## config.mk

```make
export PLATFORM = ihp-sg13g2
export DESIGN_NAME = fb_mem_arbiter_flat
export DESIGN_NICKNAME = d
export VERILOG_FILES = /design/src/rtl/fb_mem_arbiter_if.sv /design/src/rtl/fb_mem_arbiter.sv /design/src/flat_wrapper.sv
export SDC_FILE = /design/constraint.sdc
export NUM_CORES = 1
export LEC_CHECK = 0
export BUFFER_PORTS_ARGS = -buffer_cell sg13g2_buf_2
export CELL_PAD_IN_SITES_DETAIL_PLACEMENT = 1
export CELL_PAD_IN_SITES_GLOBAL_PLACEMENT = 1
export CORE_UTILIZATION = 38
export CTS_BUF_LIST = sg13g2_buf_8 sg13g2_buf_16
export CTS_CLUSTER_DIAMETER = 40
export CTS_CLUSTER_SIZE = 4
export DETAILED_ROUTE_END_ITERATION = 16
export GPL_TIMING_DRIVEN = 1
export PLACE_DENSITY = 0.86
export SLEW_MARGIN = 20
export SYNTH_ARGS = -nofsm -noshare
export SYNTH_HDL_FRONTEND = slang
export SYNTH_SLANG_ARGS = --single-unit
```

## constraint.sdc

```tcl
create_clock -name clk -period 1.55 [get_ports clk]
set_clock_uncertainty 0.1 [all_clocks]
set_input_delay 0.155 -clock clk [delete_from_list [all_inputs] [get_ports clk]]
set_output_delay 0.155 -clock clk [all_outputs]
set_load 0.02 [all_outputs]
```

## src/rtl/fb_mem_arbiter_if.sv

```systemverilog
// rtl/fb_mem_arbiter_if.sv - requester handshakes and RAM pins of fb_mem_arbiter
//
// Purpose: bundles the VGA read port, the UART write port and the cellular
// RAM pins into one interface.
//   slave  modport : arbiter side (takes requests and mem_din, drives acks,
//                    read data and all RAM controls)
//   master modport : requester/pin side (the opposite directions)
// Signals:
//   rd_req/rd_addr -> rd_ack, rd_data, rd_valid        read port
//   wr_req/wr_addr/wr_data/wr_be -> wr_ack              write port
//   mem_addr, mem_dout, mem_dq_oe, mem_*_n -> RAM      mem_din <- RAM
interface fb_mem_arbiter_if #(
  parameter int ADDR_WIDTH = 23,
  parameter int DATA_WIDTH = 16
);
  logic                  rd_req;
  logic [ADDR_WIDTH-1:0] rd_addr;
  logic                  rd_ack;
  logic [DATA_WIDTH-1:0] rd_data;
  logic                  rd_valid;

  logic                  wr_req;
  logic [ADDR_WIDTH-1:0] wr_addr;
  logic [DATA_WIDTH-1:0] wr_data;
  logic [1:0]            wr_be;
  logic                  wr_ack;

  logic [ADDR_WIDTH-1:0] mem_addr;
  logic [DATA_WIDTH-1:0] mem_dout;
  logic [DATA_WIDTH-1:0] mem_din;
  logic                  mem_dq_oe;
  logic                  mem_cs_n;
  logic                  mem_oe_n;
  logic                  mem_we_n;
  logic                  mem_lb_n;
  logic                  mem_ub_n;

  modport slave (
    input  rd_req, rd_addr, wr_req, wr_addr, wr_data, wr_be, mem_din,
    output rd_ack, rd_data, rd_valid, wr_ack,
    output mem_addr, mem_dout, mem_dq_oe, mem_cs_n, mem_oe_n, mem_we_n,
    output mem_lb_n, mem_ub_n
  );

  modport master (
    output rd_req, rd_addr, wr_req, wr_addr, wr_data, wr_be, mem_din,
    input  rd_ack, rd_data, rd_valid, wr_ack,
    input  mem_addr, mem_dout, mem_dq_oe, mem_cs_n, mem_oe_n, mem_we_n,
    input  mem_lb_n, mem_ub_n
  );
endinterface

```

## src/rtl/fb_mem_arbiter.sv

```systemverilog
// rtl/fb_mem_arbiter.sv - VGA-read / UART-write arbiter for async cellular RAM
//
// Purpose: grants one access at a time to the shared RAM and sequences it
// with clock-counted timing. Read: RD (ACCESS_CYCLES) -> RECOV -> IDLE.
// Write: WR (ACCESS_CYCLES) -> WHOLD -> IDLE. Every access spends
// ACCESS_CYCLES+2 clocks from IDLE back to IDLE. All outputs are registered.
// Ports:
//   clk    system clock
//   reset  synchronous, active-high; aborts any access in flight
//   bus    fb_mem_arbiter_if.slave (read port, write port, RAM pins)
// Optional feature macro: FB_ARB_STARVE_GUARD_EN
//   defined   : after MAX_RD_STREAK reads granted while a write waits, the
//               write is granted next even if a read is pending
//   undefined : strict read priority
module fb_mem_arbiter #(
  parameter int ADDR_WIDTH    = 23,
  parameter int DATA_WIDTH    = 16,
  parameter int ACCESS_CYCLES = 4
`ifdef FB_ARB_STARVE_GUARD_EN
  ,
  parameter int MAX_RD_STREAK = 8
`endif
) (
  input  logic               clk,
  input  logic               reset,
  fb_mem_arbiter_if.slave    bus
);

  typedef enum logic [2:0] {
    S_IDLE,
    S_RD,
    S_WR,
    S_WHOLD,
    S_RECOV
  } state_t;

  // Counter runs ACCESS_CYCLES-1 down to 0, so the strobe lasts ACCESS_CYCLES.
  localparam logic [3:0] CNT_LOAD = 4'(ACCESS_CYCLES - 1);

  state_t                state_q, state_d;
  logic [3:0]            cnt_q, cnt_d;
  logic [ADDR_WIDTH-1:0] addr_q, addr_d;
  logic [DATA_WIDTH-1:0] dout_q, dout_d;
  logic [DATA_WIDTH-1:0] rd_data_q, rd_data_d;
  logic                  rd_ack_q, rd_ack_d;
  logic                  wr_ack_q, wr_ack_d;
  logic                  rd_valid_q, rd_valid_d;
  logic                  cs_n_q, cs_n_d;
  logic                  oe_n_q, oe_n_d;
  logic                  we_n_q, we_n_d;
  logic                  lb_n_q, lb_n_d;
  logic                  ub_n_q, ub_n_d;
  logic                  dq_oe_q, dq_oe_d;

  logic                  grant_rd;
  logic                  grant_wr;
  logic                  force_wr;

`ifdef FB_ARB_STARVE_GUARD_EN
  localparam int SW = $clog2(MAX_RD_STREAK + 1);

  logic [SW-1:0] streak_q, streak_d;

  // Streak saturates here: a waiting write is forced through next.
  assign force_wr = bus.wr_req && (streak_q == SW'(MAX_RD_STREAK));

  always_comb begin
    streak_d = streak_q;
    if (grant_wr) begin
      streak_d = '0;
    end else if (grant_rd) begin
      streak_d = bus.wr_req ? streak_q + SW'(1) : '0;
    end
  end
`else
  assign force_wr = 1'b0;
`endif

  // Requests are only looked at in IDLE; read wins unless the guard forces.
  always_comb begin
    grant_rd = 1'b0;
    grant_wr = 1'b0;
    if (state_q == S_IDLE) begin
      if (bus.rd_req && !force_wr) begin
        grant_rd = 1'b1;
      end else if (bus.wr_req) begin
        grant_wr = 1'b1;
      end
    end
  end

  always_comb begin
    state_d    = state_q;
    cnt_d      = cnt_q;
    addr_d     = addr_q;
    dout_d     = dout_q;
    rd_data_d  = rd_data_q;
    rd_ack_d   = 1'b0;
    wr_ack_d   = 1'b0;
    rd_valid_d = 1'b0;
    cs_n_d     = cs_n_q;
    oe_n_d     = oe_n_q;
    we_n_d     = we_n_q;
    lb_n_d     = lb_n_q;
    ub_n_d     = ub_n_q;
    dq_oe_d    = dq_oe_q;

    case (state_q)
      S_IDLE: begin
        cs_n_d  = 1'b1;
        oe_n_d  = 1'b1;
        we_n_d  = 1'b1;
        lb_n_d  = 1'b1;
        ub_n_d  = 1'b1;
        dq_oe_d = 1'b0;
        if (grant_rd) begin
          state_d  = S_RD;
          cnt_d    = CNT_LOAD;
          addr_d   = bus.rd_addr;
          rd_ack_d = 1'b1;
          cs_n_d   = 1'b0;
          oe_n_d   = 1'b0;
          lb_n_d   = 1'b0;
          ub_n_d   = 1'b0;
        end else if (grant_wr) begin
          state_d  = S_WR;
          cnt_d    = CNT_LOAD;
          addr_d   = bus.wr_addr;
          dout_d   = bus.wr_data;
          wr_ack_d = 1'b1;
          cs_n_d   = 1'b0;
          we_n_d   = 1'b0;
          lb_n_d   = ~bus.wr_be[0];
          ub_n_d   = ~bus.wr_be[1];
          dq_oe_d  = 1'b1;
        end
      end

      S_RD: begin
        if (cnt_q == 4'd0) begin
          // Data sampled at the edge closing the last OE cycle.
          state_d    = S_RECOV;
          rd_data_d  = bus.mem_din;
          rd_valid_d = 1'b1;
          cs_n_d     = 1'b1;
          oe_n_d     = 1'b1;
          lb_n_d     = 1'b1;
          ub_n_d     = 1'b1;
        end else begin
          cnt_d = cnt_q - 4'd1;
        end
      end

      S_WR: begin
        if (cnt_q == 4'd0) begin
          // WE rises first; CS, address and data stay put for hold time.
          state_d = S_WHOLD;
          we_n_d  = 1'b1;
        end else begin
          cnt_d = cnt_q - 4'd1;
        end
      end

      S_WHOLD: begin
        state_d = S_IDLE;
        cs_n_d  = 1'b1;
        lb_n_d  = 1'b1;
        ub_n_d  = 1'b1;
        dq_oe_d = 1'b0;
      end

      S_RECOV: begin
        state_d = S_IDLE;
      end

      default: begin
        state_d = S_IDLE;
        cs_n_d  = 1'b1;
        oe_n_d  = 1'b1;
        we_n_d  = 1'b1;
        lb_n_d  = 1'b1;
        ub_n_d  = 1'b1;
        dq_oe_d = 1'b0;
      end
    endcase
  end

  always_ff @(posedge clk) begin
    if (reset) begin
      state_q    <= S_IDLE;
      cnt_q      <= 4'd0;
      addr_q     <= '0;
      dout_q     <= '0;
      rd_data_q  <= '0;
      rd_ack_q   <= 1'b0;
      wr_ack_q   <= 1'b0;
      rd_valid_q <= 1'b0;
      cs_n_q     <= 1'b1;
      oe_n_q     <= 1'b1;
      we_n_q     <= 1'b1;
      lb_n_q     <= 1'b1;
      ub_n_q     <= 1'b1;
      dq_oe_q    <= 1'b0;
`ifdef FB_ARB_STARVE_GUARD_EN
      streak_q   <= '0;
`endif
    end else begin
      state_q    <= state_d;
      cnt_q      <= cnt_d;
      addr_q     <= addr_d;
      dout_q     <= dout_d;
      rd_data_q  <= rd_data_d;
      rd_ack_q   <= rd_ack_d;
      wr_ack_q   <= wr_ack_d;
      rd_valid_q <= rd_valid_d;
      cs_n_q     <= cs_n_d;
      oe_n_q     <= oe_n_d;
      we_n_q     <= we_n_d;
      lb_n_q     <= lb_n_d;
      ub_n_q     <= ub_n_d;
      dq_oe_q    <= dq_oe_d;
`ifdef FB_ARB_STARVE_GUARD_EN
      streak_q   <= streak_d;
`endif
    end
  end

  assign bus.rd_ack    = rd_ack_q;
  assign bus.wr_ack    = wr_ack_q;
  assign bus.rd_valid  = rd_valid_q;
  assign bus.rd_data   = rd_data_q;
  assign bus.mem_addr  = addr_q;
  assign bus.mem_dout  = dout_q;
  assign bus.mem_dq_oe = dq_oe_q;
  assign bus.mem_cs_n  = cs_n_q;
  assign bus.mem_oe_n  = oe_n_q;
  assign bus.mem_we_n  = we_n_q;
  assign bus.mem_lb_n  = lb_n_q;
  assign bus.mem_ub_n  = ub_n_q;

endmodule

```

## src/flat_wrapper.sv

```systemverilog
// flat-port wrapper written by rule: the top's interface ports become plain ports
module fb_mem_arbiter_flat 
#(
  parameter int ADDR_WIDTH    = 23,
  parameter int DATA_WIDTH    = 16,
  parameter int ACCESS_CYCLES = 4

)
  (clk, reset, bus_rd_req, bus_rd_addr, bus_wr_req, bus_wr_addr, bus_wr_data, bus_wr_be, bus_mem_din, bus_rd_ack, bus_rd_data, bus_rd_valid, bus_wr_ack, bus_mem_addr, bus_mem_dout, bus_mem_dq_oe, bus_mem_cs_n, bus_mem_oe_n, bus_mem_we_n, bus_mem_lb_n, bus_mem_ub_n);
  fb_mem_arbiter_if #(.ADDR_WIDTH(ADDR_WIDTH), .DATA_WIDTH(DATA_WIDTH)) bus_i ();
  input  logic clk;
  input  logic reset;
  input wire logic [$bits(bus_i.rd_req)-1:0] bus_rd_req;
  input wire logic [$bits(bus_i.rd_addr)-1:0] bus_rd_addr;
  input wire logic [$bits(bus_i.wr_req)-1:0] bus_wr_req;
  input wire logic [$bits(bus_i.wr_addr)-1:0] bus_wr_addr;
  input wire logic [$bits(bus_i.wr_data)-1:0] bus_wr_data;
  input wire logic [$bits(bus_i.wr_be)-1:0] bus_wr_be;
  input wire logic [$bits(bus_i.mem_din)-1:0] bus_mem_din;
  output wire logic [$bits(bus_i.rd_ack)-1:0] bus_rd_ack;
  output wire logic [$bits(bus_i.rd_data)-1:0] bus_rd_data;
  output wire logic [$bits(bus_i.rd_valid)-1:0] bus_rd_valid;
  output wire logic [$bits(bus_i.wr_ack)-1:0] bus_wr_ack;
  output wire logic [$bits(bus_i.mem_addr)-1:0] bus_mem_addr;
  output wire logic [$bits(bus_i.mem_dout)-1:0] bus_mem_dout;
  output wire logic [$bits(bus_i.mem_dq_oe)-1:0] bus_mem_dq_oe;
  output wire logic [$bits(bus_i.mem_cs_n)-1:0] bus_mem_cs_n;
  output wire logic [$bits(bus_i.mem_oe_n)-1:0] bus_mem_oe_n;
  output wire logic [$bits(bus_i.mem_we_n)-1:0] bus_mem_we_n;
  output wire logic [$bits(bus_i.mem_lb_n)-1:0] bus_mem_lb_n;
  output wire logic [$bits(bus_i.mem_ub_n)-1:0] bus_mem_ub_n;
  assign bus_i.rd_req = bus_rd_req;
  assign bus_i.rd_addr = bus_rd_addr;
  assign bus_i.wr_req = bus_wr_req;
  assign bus_i.wr_addr = bus_wr_addr;
  assign bus_i.wr_data = bus_wr_data;
  assign bus_i.wr_be = bus_wr_be;
  assign bus_i.mem_din = bus_mem_din;
  assign bus_rd_ack = bus_i.rd_ack;
  assign bus_rd_data = bus_i.rd_data;
  assign bus_rd_valid = bus_i.rd_valid;
  assign bus_wr_ack = bus_i.wr_ack;
  assign bus_mem_addr = bus_i.mem_addr;
  assign bus_mem_dout = bus_i.mem_dout;
  assign bus_mem_dq_oe = bus_i.mem_dq_oe;
  assign bus_mem_cs_n = bus_i.mem_cs_n;
  assign bus_mem_oe_n = bus_i.mem_oe_n;
  assign bus_mem_we_n = bus_i.mem_we_n;
  assign bus_mem_lb_n = bus_i.mem_lb_n;
  assign bus_mem_ub_n = bus_i.mem_ub_n;
  fb_mem_arbiter #(.ADDR_WIDTH(ADDR_WIDTH), .DATA_WIDTH(DATA_WIDTH), .ACCESS_CYCLES(ACCESS_CYCLES)) u_core (.clk(clk), .reset(reset), .bus(bus_i));
endmodule
```

==> run_results.csv, run 1 <==
group,metric,value,unit
routing,drt_iter0_markers,252,
timing,fin_tns_setup,0,ps
power,ir_worst_vdd,8.906,mV
grt,antenna_found_initial,0,
finish,drive_gt1_share,24.13,%
placed_design,dp_hpwl,13.45,mm
yosys,synth-seq-cells,71,
clock_tree,cts_max_level,4,
yosys,yosys_warnings,1,
grt,grt_max_degree,17,
worst_setup_path,critPathLaunchType,"input port",
timing,rsz0062_at_grt,"false",
run_status,status,"finished with violations",
clock_tree,insertion_delay,290,ps
timing,fin_crit,1407,ps
yosys,netlist_top_cells_count,"a21oi_1 (87), dfrbpq_1 (71), nand2_1 (67)",
routing,antenna_left,0,
placed_design,placed_cells,632,
grt,grt_pass1_vias,4101,
grt,track_usage,9.853,%
clock_tree,cts_tree,"built",
floorplanning,tapcell.inserted,0,
clock_tree,clock_path_buffers,2,
floorplanning,dieArea,27120,sq um
worst_setup_path,arrival,1470,ps
floorplanning,start_util,39.69,%
routing,num_vias,3859,
run_status,failed_checks,"fanout limit",
floorplanning,chipWidth,164.7,um
grt,grt_pass1_wl,29.58,mm
timing,worst_pin_slew,329.8,ps
worst_hold_path,min_path_type,"in -> reg",
timing,slew_headroom,86.85,%
clock_tree,cts.reportedPaths.clkPinSlew,30,ps
finish,final_cell_count_no_fill,717,
finish,area_growth,56.40,%
routing,wl_per_cell,27.01,um
yosys,synth_top_area_share,54.41,%
worst_setup_path,required,1620,ps
floorplanning,num_rows,33,
finish,final_nets,794,
yosys,synth_area_leaders,"dfrbpq_1 (54%), a21oi_1 (12%), nand2_1 (7.6%), o21ai_1 (4.7%), nor4_1 (4.3%)",
yosys,yosysUniqueCellTypes,26,
yosys,synth_ff_type,"dfrbpq_1",
timing,hold_viol,0,
worst_setup_path,cp_max_fo,8,
yosys,yosys.area.top_type,"dfrbpq_1",
power,power_density,610.3,nW/um^2
placed_design,port_buffers,147,
clock_tree,clock_sinks,71,
routing,drtPass1Iterations,4,
clock_tree,cts_made_buffers,17,
routing,via_per_inst,5.382,
placed_design,gp_congestion,0.5265,
yosys,syn_inst,399,
routing,drc,0,
job,drv_cap,0,
finish,antenna_cells,0,
clock_tree,clock_tree.root_cell,"buf_8",
timing,setup_viol,0,
timing,whs,24.14,ps
floorplanning,fp.dieH,164.7,um
worst_setup_path,cp-end-kind,"register",
timing,drv_fanout,1,
yosys,synth_area,6392,sq um
timing,slew_viol_final,0,
timing,fmaxAchievable,710.8,MHz
routing,wirelength,19.37,mm
power,p_leak,378.2,nW
floorplanning,pin_count,148,
yosys,synth.avg_cell_area,16.02,sq um
timing,min_period_over_period,90.77,%
floorplanning,core,16110,sq um
yosys,synth_most_common_cell,"a21oi_1",
yosys,synth_seq_area_share,54.41,%
worst_setup_path,critPathKind,"in -> reg",
grt,grt_overflow,0,
-- metal layers --
metal	routed length [um]	part of all wire (%)	GRT usage, %	vias to the layer above
Metal2	12080	62	28.44	1807
Metal3	6745	35	12.46	78
Metal5	0	0	0	-
Metal4	542	2.8	0.3718	0
Metal1	-	-	-	1974
-- critical path, stage by stage --
cell and delay, ps:
dlygate4sd3_1 360, buf_2 90, nand2b_2 170, or3_2 260
buf_2 160, buf_8 100, a21oi_1 90, a21oi_1 80
-- path summary, 6_finish.rpt --
path	start	to	slack (ps)	cells past startpoint
worst max-delay path	bus_rd_req	u_core.bus.mem_addr[5]	140	8
worst min-delay path	bus_wr_be[1]	u_core.bus.mem_ub_n	20	4
worst max register to register	u_core.state_q[0]	u_core.bus.mem_addr[4]	150	7
worst min register to register	u_core.bus.rd_data[1]	u_core.bus.rd_data[1]	200	2
-- placed cells by master (no fill, tap or decap) --
cell type      count
a221oi_1           2
dlygate4sd3_1     57
nor3_2             1
nor3_1             2
and3_1             2
or2_1              2
nor2_1            14
buf_8              3
xor2_1             1
nand2b_1           5
or3_1              2
a22oi_1            3
o21ai_1           33
a21oi_1           87
buf_2            149
nand2b_2           1
tiehi             71
nand3_1            3
nor2b_1            3
and2_1             3
buf_16            16
or3_2              1
nor4_2             1
buf_1             48
inv_1             40
dfrbpq_1          71
nor4_1            25
buf_4              1
nand2_1           67
a21o_1             3
-- what timing repair did --
action,CTS,global route
setup buffers,0,2
hold buffers,57,0
gates resized for setup,0,2
endpoints found under the setup margin,0,10
hold endpoints to repair,57,0
-- power breakdown --
group | internal [W] | total [W] | switching, W
registers | 0.00275 | 0.00283 | 0.0000852
clock network | 0.00156 | 0.00223 | 0.000671
logic | 0.000430 | 0.00104 | 0.000606
total | 0.00474 | 0.00610 | 0.00136
-- sequential cells by signal, indices dropped and copies added (netlist names), 3 cells and up --
register,cells
u_core.bus.mem_addr,23
u_core.bus.mem_dout,16
u_core.bus.rd_data,16
u_core.cnt_q,4
u_core.state_q,3
-- area by class of cell --
cell class	count	area [sq um]
clock inverters	9	48.99
multi-input cells	261	2344
flip-flops and latches	71	3478
fillers	1095	6109
inverters	31	168.7
repair buffers	257	2693
tie cells	71	515.3
clock buffers	17	749.3
-- stage by stage --
stage / power, W / utilization [%] / setup slack [ps] / instance area, sq um
CTS: 0.006079 / 61.94 / 66.82 / 9976
global placement: 0.003720 / 51.20 / 195.2 / 8246
detailed placement: 0.003756 / 51.20 / 129.2 / 8246
floorplan: 0.003403 / - / 423.2 / 6900
global route: 0.006326 / 62.07 / 32.02 / 9997
finish: 0.006101 / 62.07 / 143.1 / 9997
-- logic make-up after synthesis --
kind of cell	after synthesis	synth area share, %
and+or+nand+nor	132	17.74
other	1	0.1135
xor gates and xnor gates	1	0.2271
AOI/OAI and AO/OA	128	18.59
buffers and inverters	66	8.913
DFF	71	54.41
Power figures use the tool's default switching activity.
==> run 2: changes to the inputs <==
--- a/config.mk
+++ b/config.mk
@@ -9,11 +9,11 @@
 export CELL_PAD_IN_SITES_DETAIL_PLACEMENT = 1
 export CELL_PAD_IN_SITES_GLOBAL_PLACEMENT = 1
 export CORE_UTILIZATION = 38
-export CTS_BUF_LIST = sg13g2_buf_8 sg13g2_buf_16
 export CTS_CLUSTER_DIAMETER = 40
 export CTS_CLUSTER_SIZE = 4
 export DETAILED_ROUTE_END_ITERATION = 16
 export GPL_TIMING_DRIVEN = 1
+export MAX_ROUTING_LAYER = Metal4
 export PLACE_DENSITY = 0.86
 export SLEW_MARGIN = 20
 export SYNTH_ARGS = -nofsm -noshare
==> run 2 against run 1 <==
Compared with the run above: the run still ends with fanout limit unresolved; fmax is 4.9% lower; sequential power hardly changed; clock-buffer cell count stayed put; critical path depth is 3 lower; sequential share of layout area is 0.16 points higher; setup slack worse by 72 ps; combinational power is 5% higher.
==> run_results.csv, run 2 (same netlist as run 1, synthesis figures left out) <==
group,metric,value,unit
run_status,status,"finished with violations",
run_status,failed_checks,"fanout limit",
finish,multi_input_area,2344,sq um
grt,track_usage,14.55,%
routing,wirelength,20.99,mm
routing,drt_iter0_markers,248,
timing,rsz0062_at_grt,"false",
grt,grt_pass1_wl,31.37,mm
finish,seq_area,3478,sq um
grt,antenna_found_initial,0,
worst_setup_path,path_buf_inv,1,
power,power_density,530.8,nW/um^2
grt,grt_max_degree,17,
finish,layout_commonest_cell,"buf_2",
clock_tree,insertion_delay,340,ps
finish,final_cell_count_no_fill,736,
routing,drc,0,
worst_setup_path,cpPeakStageDelay,390,ps
power,ir_worst_vdd,11.18,mV
clock_tree,clock_sinks,71,
finish,final_nets,813,
routing,wl_per_cell,28.52,um
worst_setup_path,critPathKind,"reg -> reg",
worst_setup_path,path_common_cell,"a21oi_1",
worst_setup_path,path_cells,"or2_1 -> or3_1 -> a21oi_1 -> a21oi_1 -> dlygate4sd3_1",
floorplanning,num_rows,33,
floorplanning,core,16110,sq um
timing,setup_viol,0,
routing,drtPass1Iterations,4,
power,p_leak,375.2,nW
timing,fin_crit,1479,ps
clock_tree,cts.reportedPaths.clkPinSlew,30,ps
clock_tree,cts_max_level,4,
floorplanning,pin_count,148,
worst_setup_path,arrival,1600,ps
finish,largest_reg_flops,23,
worst_setup_path,cpMaxStageDelayCell,"dlygate4sd3_1",
timing,hold_viol,0,
routing,num_vias,4081,
placed_design,placed_cells,632,
finish,final_cell_mix,"buf_2 (150), a21oi_1 (87), dlygate4sd3_1 (76), dfrbpq_1 (71), tiehi (71)",
floorplanning,fp.dieH,164.7,um
worst_setup_path,critPathLaunchType,"register",
grt,grt_overflow,0,
timing,fmaxAchievable,676.0,MHz
timing,slew_headroom,86.21,%
clock_tree,clock_tree.root_cell,"buf_4",
placed_design,gp_congestion,0.6570,
floorplanning,start_util,39.69,%
floorplanning,chipWidth,164.7,um
routing,via_per_inst,5.545,
finish,fillers,1113,
timing,drv_fanout,1,
finish,antenna_cells,0,
timing,slew_viol_final,0,
worst_setup_path,required,1670,ps
timing,fin_tns_setup,0,ps
worst_setup_path,cp_max_fo,8,
timing,worst_pin_slew,345.7,ps
worst_setup_path,critPathTopFamily,"simple AND/OR/NAND/NOR gates",
clock_tree,clock_path_buffers,2,
timing,min_period_over_period,95.44,%
placed_design,dp_hpwl,13.45,mm
placed_design,dpl_cell_area,8246,sq um
job,drv_cap,0,
placed_design,port_buffers,147,
clock_tree,cts_made_buffers,17,
finish,area_growth,55.69,%
routing,antenna_left,0,
finish,finalInstanceArea,9952,sq um
worst_setup_path,cp-end-kind,"register",
floorplanning,dieArea,27120,sq um
clock_tree,cts_tree,"built",
worst_hold_path,min_path_type,"in -> reg",
floorplanning,tapcell.inserted,0,
finish,drive_gt1_share,23.64,%
grt,grt_pass1_vias,4286,
-- run 2: cell types whose count changed in the layout (fill, tap and decap cells not counted), sizes merged --
cell	delta
dlygate4sd3	+19
-- run 2: cell type report --
| type | instances | share of cell area (%) |
|---|---|---|
| flip-flops and latches | 71 | 34.95 |
| clock inverters | 9 | 0.4923 |
| inverters | 31 | 1.696 |
| tie cells | 71 | 5.178 |
| multi-input cells | 261 | 23.56 |
| repair buffers | 276 | 30.19 |
| clock buffers | 17 | 3.938 |
-- run 2: metrics by stage --
stage	setup slack (ps)	total power, W	hold slack, ps	utilization, %
floorplan	423.2	0.003403	160.8	-
global placement	195.2	0.003720	184.5	51.20
detailed placement	129.2	0.003756	191.4	51.20
CTS	7.174	0.005209	0.09764	61.64
global route	3.465	0.005493	0.6187	61.79
finish	70.68	0.005282	10.35	61.79
-- run 2: worst register-to-register path, delay by kind of cell (launching register included) --
family,cells,stage delay (ps)
and+or+nand+nor,2,480
buffers and inverters,1,390
DFF,1,200
AOI/OAI and AO/OA,2,200
-- run 2: worst paths after layout --
path                         startpoint                       to  slack (ps)  cells after the start
hold reg to reg   u_core.bus.rd_data[1]    u_core.bus.rd_data[1]         200                      2
setup reg to reg      u_core.state_q[1]  u_core.bus.mem_addr[21]          70                      5
setup / recovery      u_core.state_q[1]  u_core.bus.mem_addr[21]          70                      5
hold / removal           bus_wr_addr[0]   u_core.bus.mem_addr[0]          10                      5
-- run 2: metal layers --
metal | global-route usage, % | routed length (um) | vias up
Metal1 | - | - | 2007
Metal2 | 30.49 | 12650 | 1942
Metal3 | 12.46 | 6986 | 132
Metal4 | 1.318 | 1357 | 0
Metal5 | - | 0 | -
-- run 2: what timing repair did --
| action | in CTS | in global routing |
|---|---|---|
| endpoints found under the hold margin | 59 | 0 |
| hold buffers | 76 | 0 |
| gates resized for setup | 0 | 3 |
| endpoints found under the setup margin | 0 | 6 |
| setup buffers | 0 | 2 |
-- run 2: where the power goes --
| group | internal (W) | switching, W |
|---|---|---|
| Clock | 0.000796 | 0.000560 |
| Sequential | 0.00274 | 0.0000870 |
| Combinational | 0.000461 | 0.000634 |
| Total | 0.00400 | 0.00128 |
==> run 3: changes to the inputs <==
--- a/config.mk
+++ b/config.mk
@@ -5,13 +5,13 @@
 export SDC_FILE = /design/constraint.sdc
 export NUM_CORES = 1
 export LEC_CHECK = 0
-export BUFFER_PORTS_ARGS = -buffer_cell sg13g2_buf_2
 export CELL_PAD_IN_SITES_DETAIL_PLACEMENT = 1
 export CELL_PAD_IN_SITES_GLOBAL_PLACEMENT = 1
-export CORE_UTILIZATION = 38
+export CORE_UTILIZATION = 47
 export CTS_CLUSTER_DIAMETER = 40
 export CTS_CLUSTER_SIZE = 4
 export DETAILED_ROUTE_END_ITERATION = 16
+export DONT_BUFFER_PORTS = 1
 export GPL_TIMING_DRIVEN = 1
 export MAX_ROUTING_LAYER = Metal4
 export PLACE_DENSITY = 0.86
==> run 3 against run 2 <==
Compared with the run above: the flow still finishes with violations (fanout limit); critical path depth up 1; sequential power is 5% higher; clock power is 4% lower.
==> run_results.csv, run 3 (same netlist as run 1, synthesis figures left out) <==
group,metric,value,unit
run_status,status,"finished with violations",
run_status,failed_checks,"fanout limit",
floorplanning,fp.dieH,151.6,um
worst_hold_path,min_path_type,"in -> reg",
power,power_density,574.9,nW/um^2
worst_setup_path,path_buf_inv,2,
clock_tree,insertion_delay,330,ps
floorplanning,dieArea,22990,sq um
grt,grt_pass1_wl,28.54,mm
finish,final_core_util,67.08,%
timing,setup_viol,0,
floorplanning,core,13170,sq um
clock_tree,cts.reportedPaths.clkPinSlew,40,ps
worst_setup_path,cpMaxStageDelayCell,"dlygate4sd3_1",
routing,via_per_inst,5.904,
placed_design,gp_congestion,0.6643,
routing,drc,0,
floorplanning,start_util,48.53,%
timing,slew_headroom,87.87,%
worst_setup_path,cpPeakStageDelay,400,ps
clock_tree,cts_tree,"built",
timing,whs,64.29,ps
timing,hold_viol,0,
routing,antenna_left,0,
floorplanning,num_rows,30,
grt,grt_overflow,0,
finish,final_cell_count_no_fill,603,
clock_tree,postCtsSetupBuffers,0,
placed_design,placed_cells,482,
routing,drt_iter0_markers,238,
job,drv_cap,0,
power,p_leak,265.8,nW
finish,finalInstanceArea,8836,sq um
routing,wl_metal4,1.008,mm
worst_setup_path,crit_cells,6,
timing,drv_fanout,1,
clock_tree,clock_sinks,71,
timing,min_period_over_period,96.73,%
worst_setup_path,cp_max_fo,7,
routing,drtPass1Iterations,4,
timing,rsz0062_at_grt,"false",
worst_setup_path,path_cells,"nor4_2 -> buf_2 -> nor2_1 -> a21o_1 -> nor4_1 -> dlygate4sd3_1",
worst_setup_path,ff2ff_path_depth,6,
clock_tree,cts_made_buffers,17,
clock_tree,cts_max_level,4,
finish,final_nets,680,
timing,worst_pin_slew,304.2,ps
worst_setup_path,critPathTopFamily,"buffers and inverters",
finish,largest_reg_flops,23,
worst_setup_path,arrival,1610,ps
worst_setup_path,critPathKind,"reg -> reg",
worst_setup_path,required,1660,ps
timing,fmaxAchievable,667.0,MHz
routing,wl_metal3,6.986,mm
placed_design,dp_hpwl,11.92,mm
grt,track_usage,15.32,%
worst_setup_path,critPathLaunchType,"register",
finish,drive_gt1_share,5.473,%
timing,slew_viol_final,0,
routing,wl_per_cell,31.62,um
grt,antenna_found_initial,0,
power,ir_worst_vdd,9.511,mV
finish,final_cell_mix,"dlygate4sd3_1 (89), a21oi_1 (86), tiehi (71), dfrbpq_1 (70), nand2_1 (66)",
grt,grt_pass1_vias,3681,
worst_hold_path,holdPathStages,4,
clock_tree,clock_tree.root_cell,"buf_4",
timing,fin_crit,1499,ps
routing,num_vias,3560,
floorplanning,chipWidth,151.6,um
worst_setup_path,cp-end-kind,"register",
floorplanning,pin_count,148,
clock_tree,clock_path_buffers,2,
placed_design,dpl_cell_area,6851,sq um
grt,grt_max_degree,38,
finish,antenna_cells,0,
finish,area_growth,38.23,%
routing,wl_metal2,11.07,mm
timing,fin_tns_setup,0,ps
routing,wirelength,19.06,mm
floorplanning,tapcell.inserted,0,
placed_design,port_buffers,0,
finish,layout_commonest_cell,"dlygate4sd3_1",
[run 3: changes by cell type in the layout (fill, tap and decap cells not counted), sizes merged]
cell,change
buf,-146
dlygate4sd3,+13
[run 3: power by group]
| part | switching [W] | internal (W) | total (W) |
|---|---|---|---|
| Clock | 0.000520 | 0.000794 | 0.00131 |
| Combinational | 0.000443 | 0.000355 | 0.000798 |
| Sequential | 0.000219 | 0.00275 | 0.00297 |
[run 3: tightest hold or removal path, delay by kind of cell]
family          cells  cell delay [ps]
buf+inv             1              110
simple gates        2              120
compound gates      1               80
[run 3: repair_timing]
item,in CTS,in global routing
hold buffers,89,0
setup endpoints to repair,0,6
gates resized for setup,0,14
hold endpoints to repair,70,0
[run 3: metal layers]
| metal | global-route usage (%) | part of all wire (%) | up-vias |
|---|---|---|---|
| Metal1 | - | - | 1738 |
| Metal2 | 31.86 | 58 | 1702 |
| Metal3 | 13.97 | 37 | 120 |
| Metal4 | 0.5521 | 5.3 | 0 |
| Metal5 | - | 0 | - |
[run 3: final cells by class]
type                    instances  area (sq um)
clock buffers                  17         391.9
clock inverters                 9         48.99
fillers                       855          4336
inverters                      31         168.7
multi-input cells             261          2357
flip-flops and latches         71          3480
tie cells                      71         515.3
repair buffers                143          1874
[run 3: per-stage QoR]
stage               power, W  setup slack [ps]
floorplan           0.003403             423.2
global placement    0.003519             278.6
detailed placement  0.003550             208.4
CTS                 0.005028             22.35
global route        0.005273             3.102
finish              0.005080             50.65
[run 3: final timing paths]
kind                             end  slack (ps)       startpoint
max                u_core.state_q[0]          50  u_core.cnt_q[0]
min          u_core.bus.mem_addr[20]          60       bus_rd_req
max reg2reg        u_core.state_q[0]          50  u_core.cnt_q[0]
min reg2reg          u_core.cnt_q[3]         230  u_core.cnt_q[3]
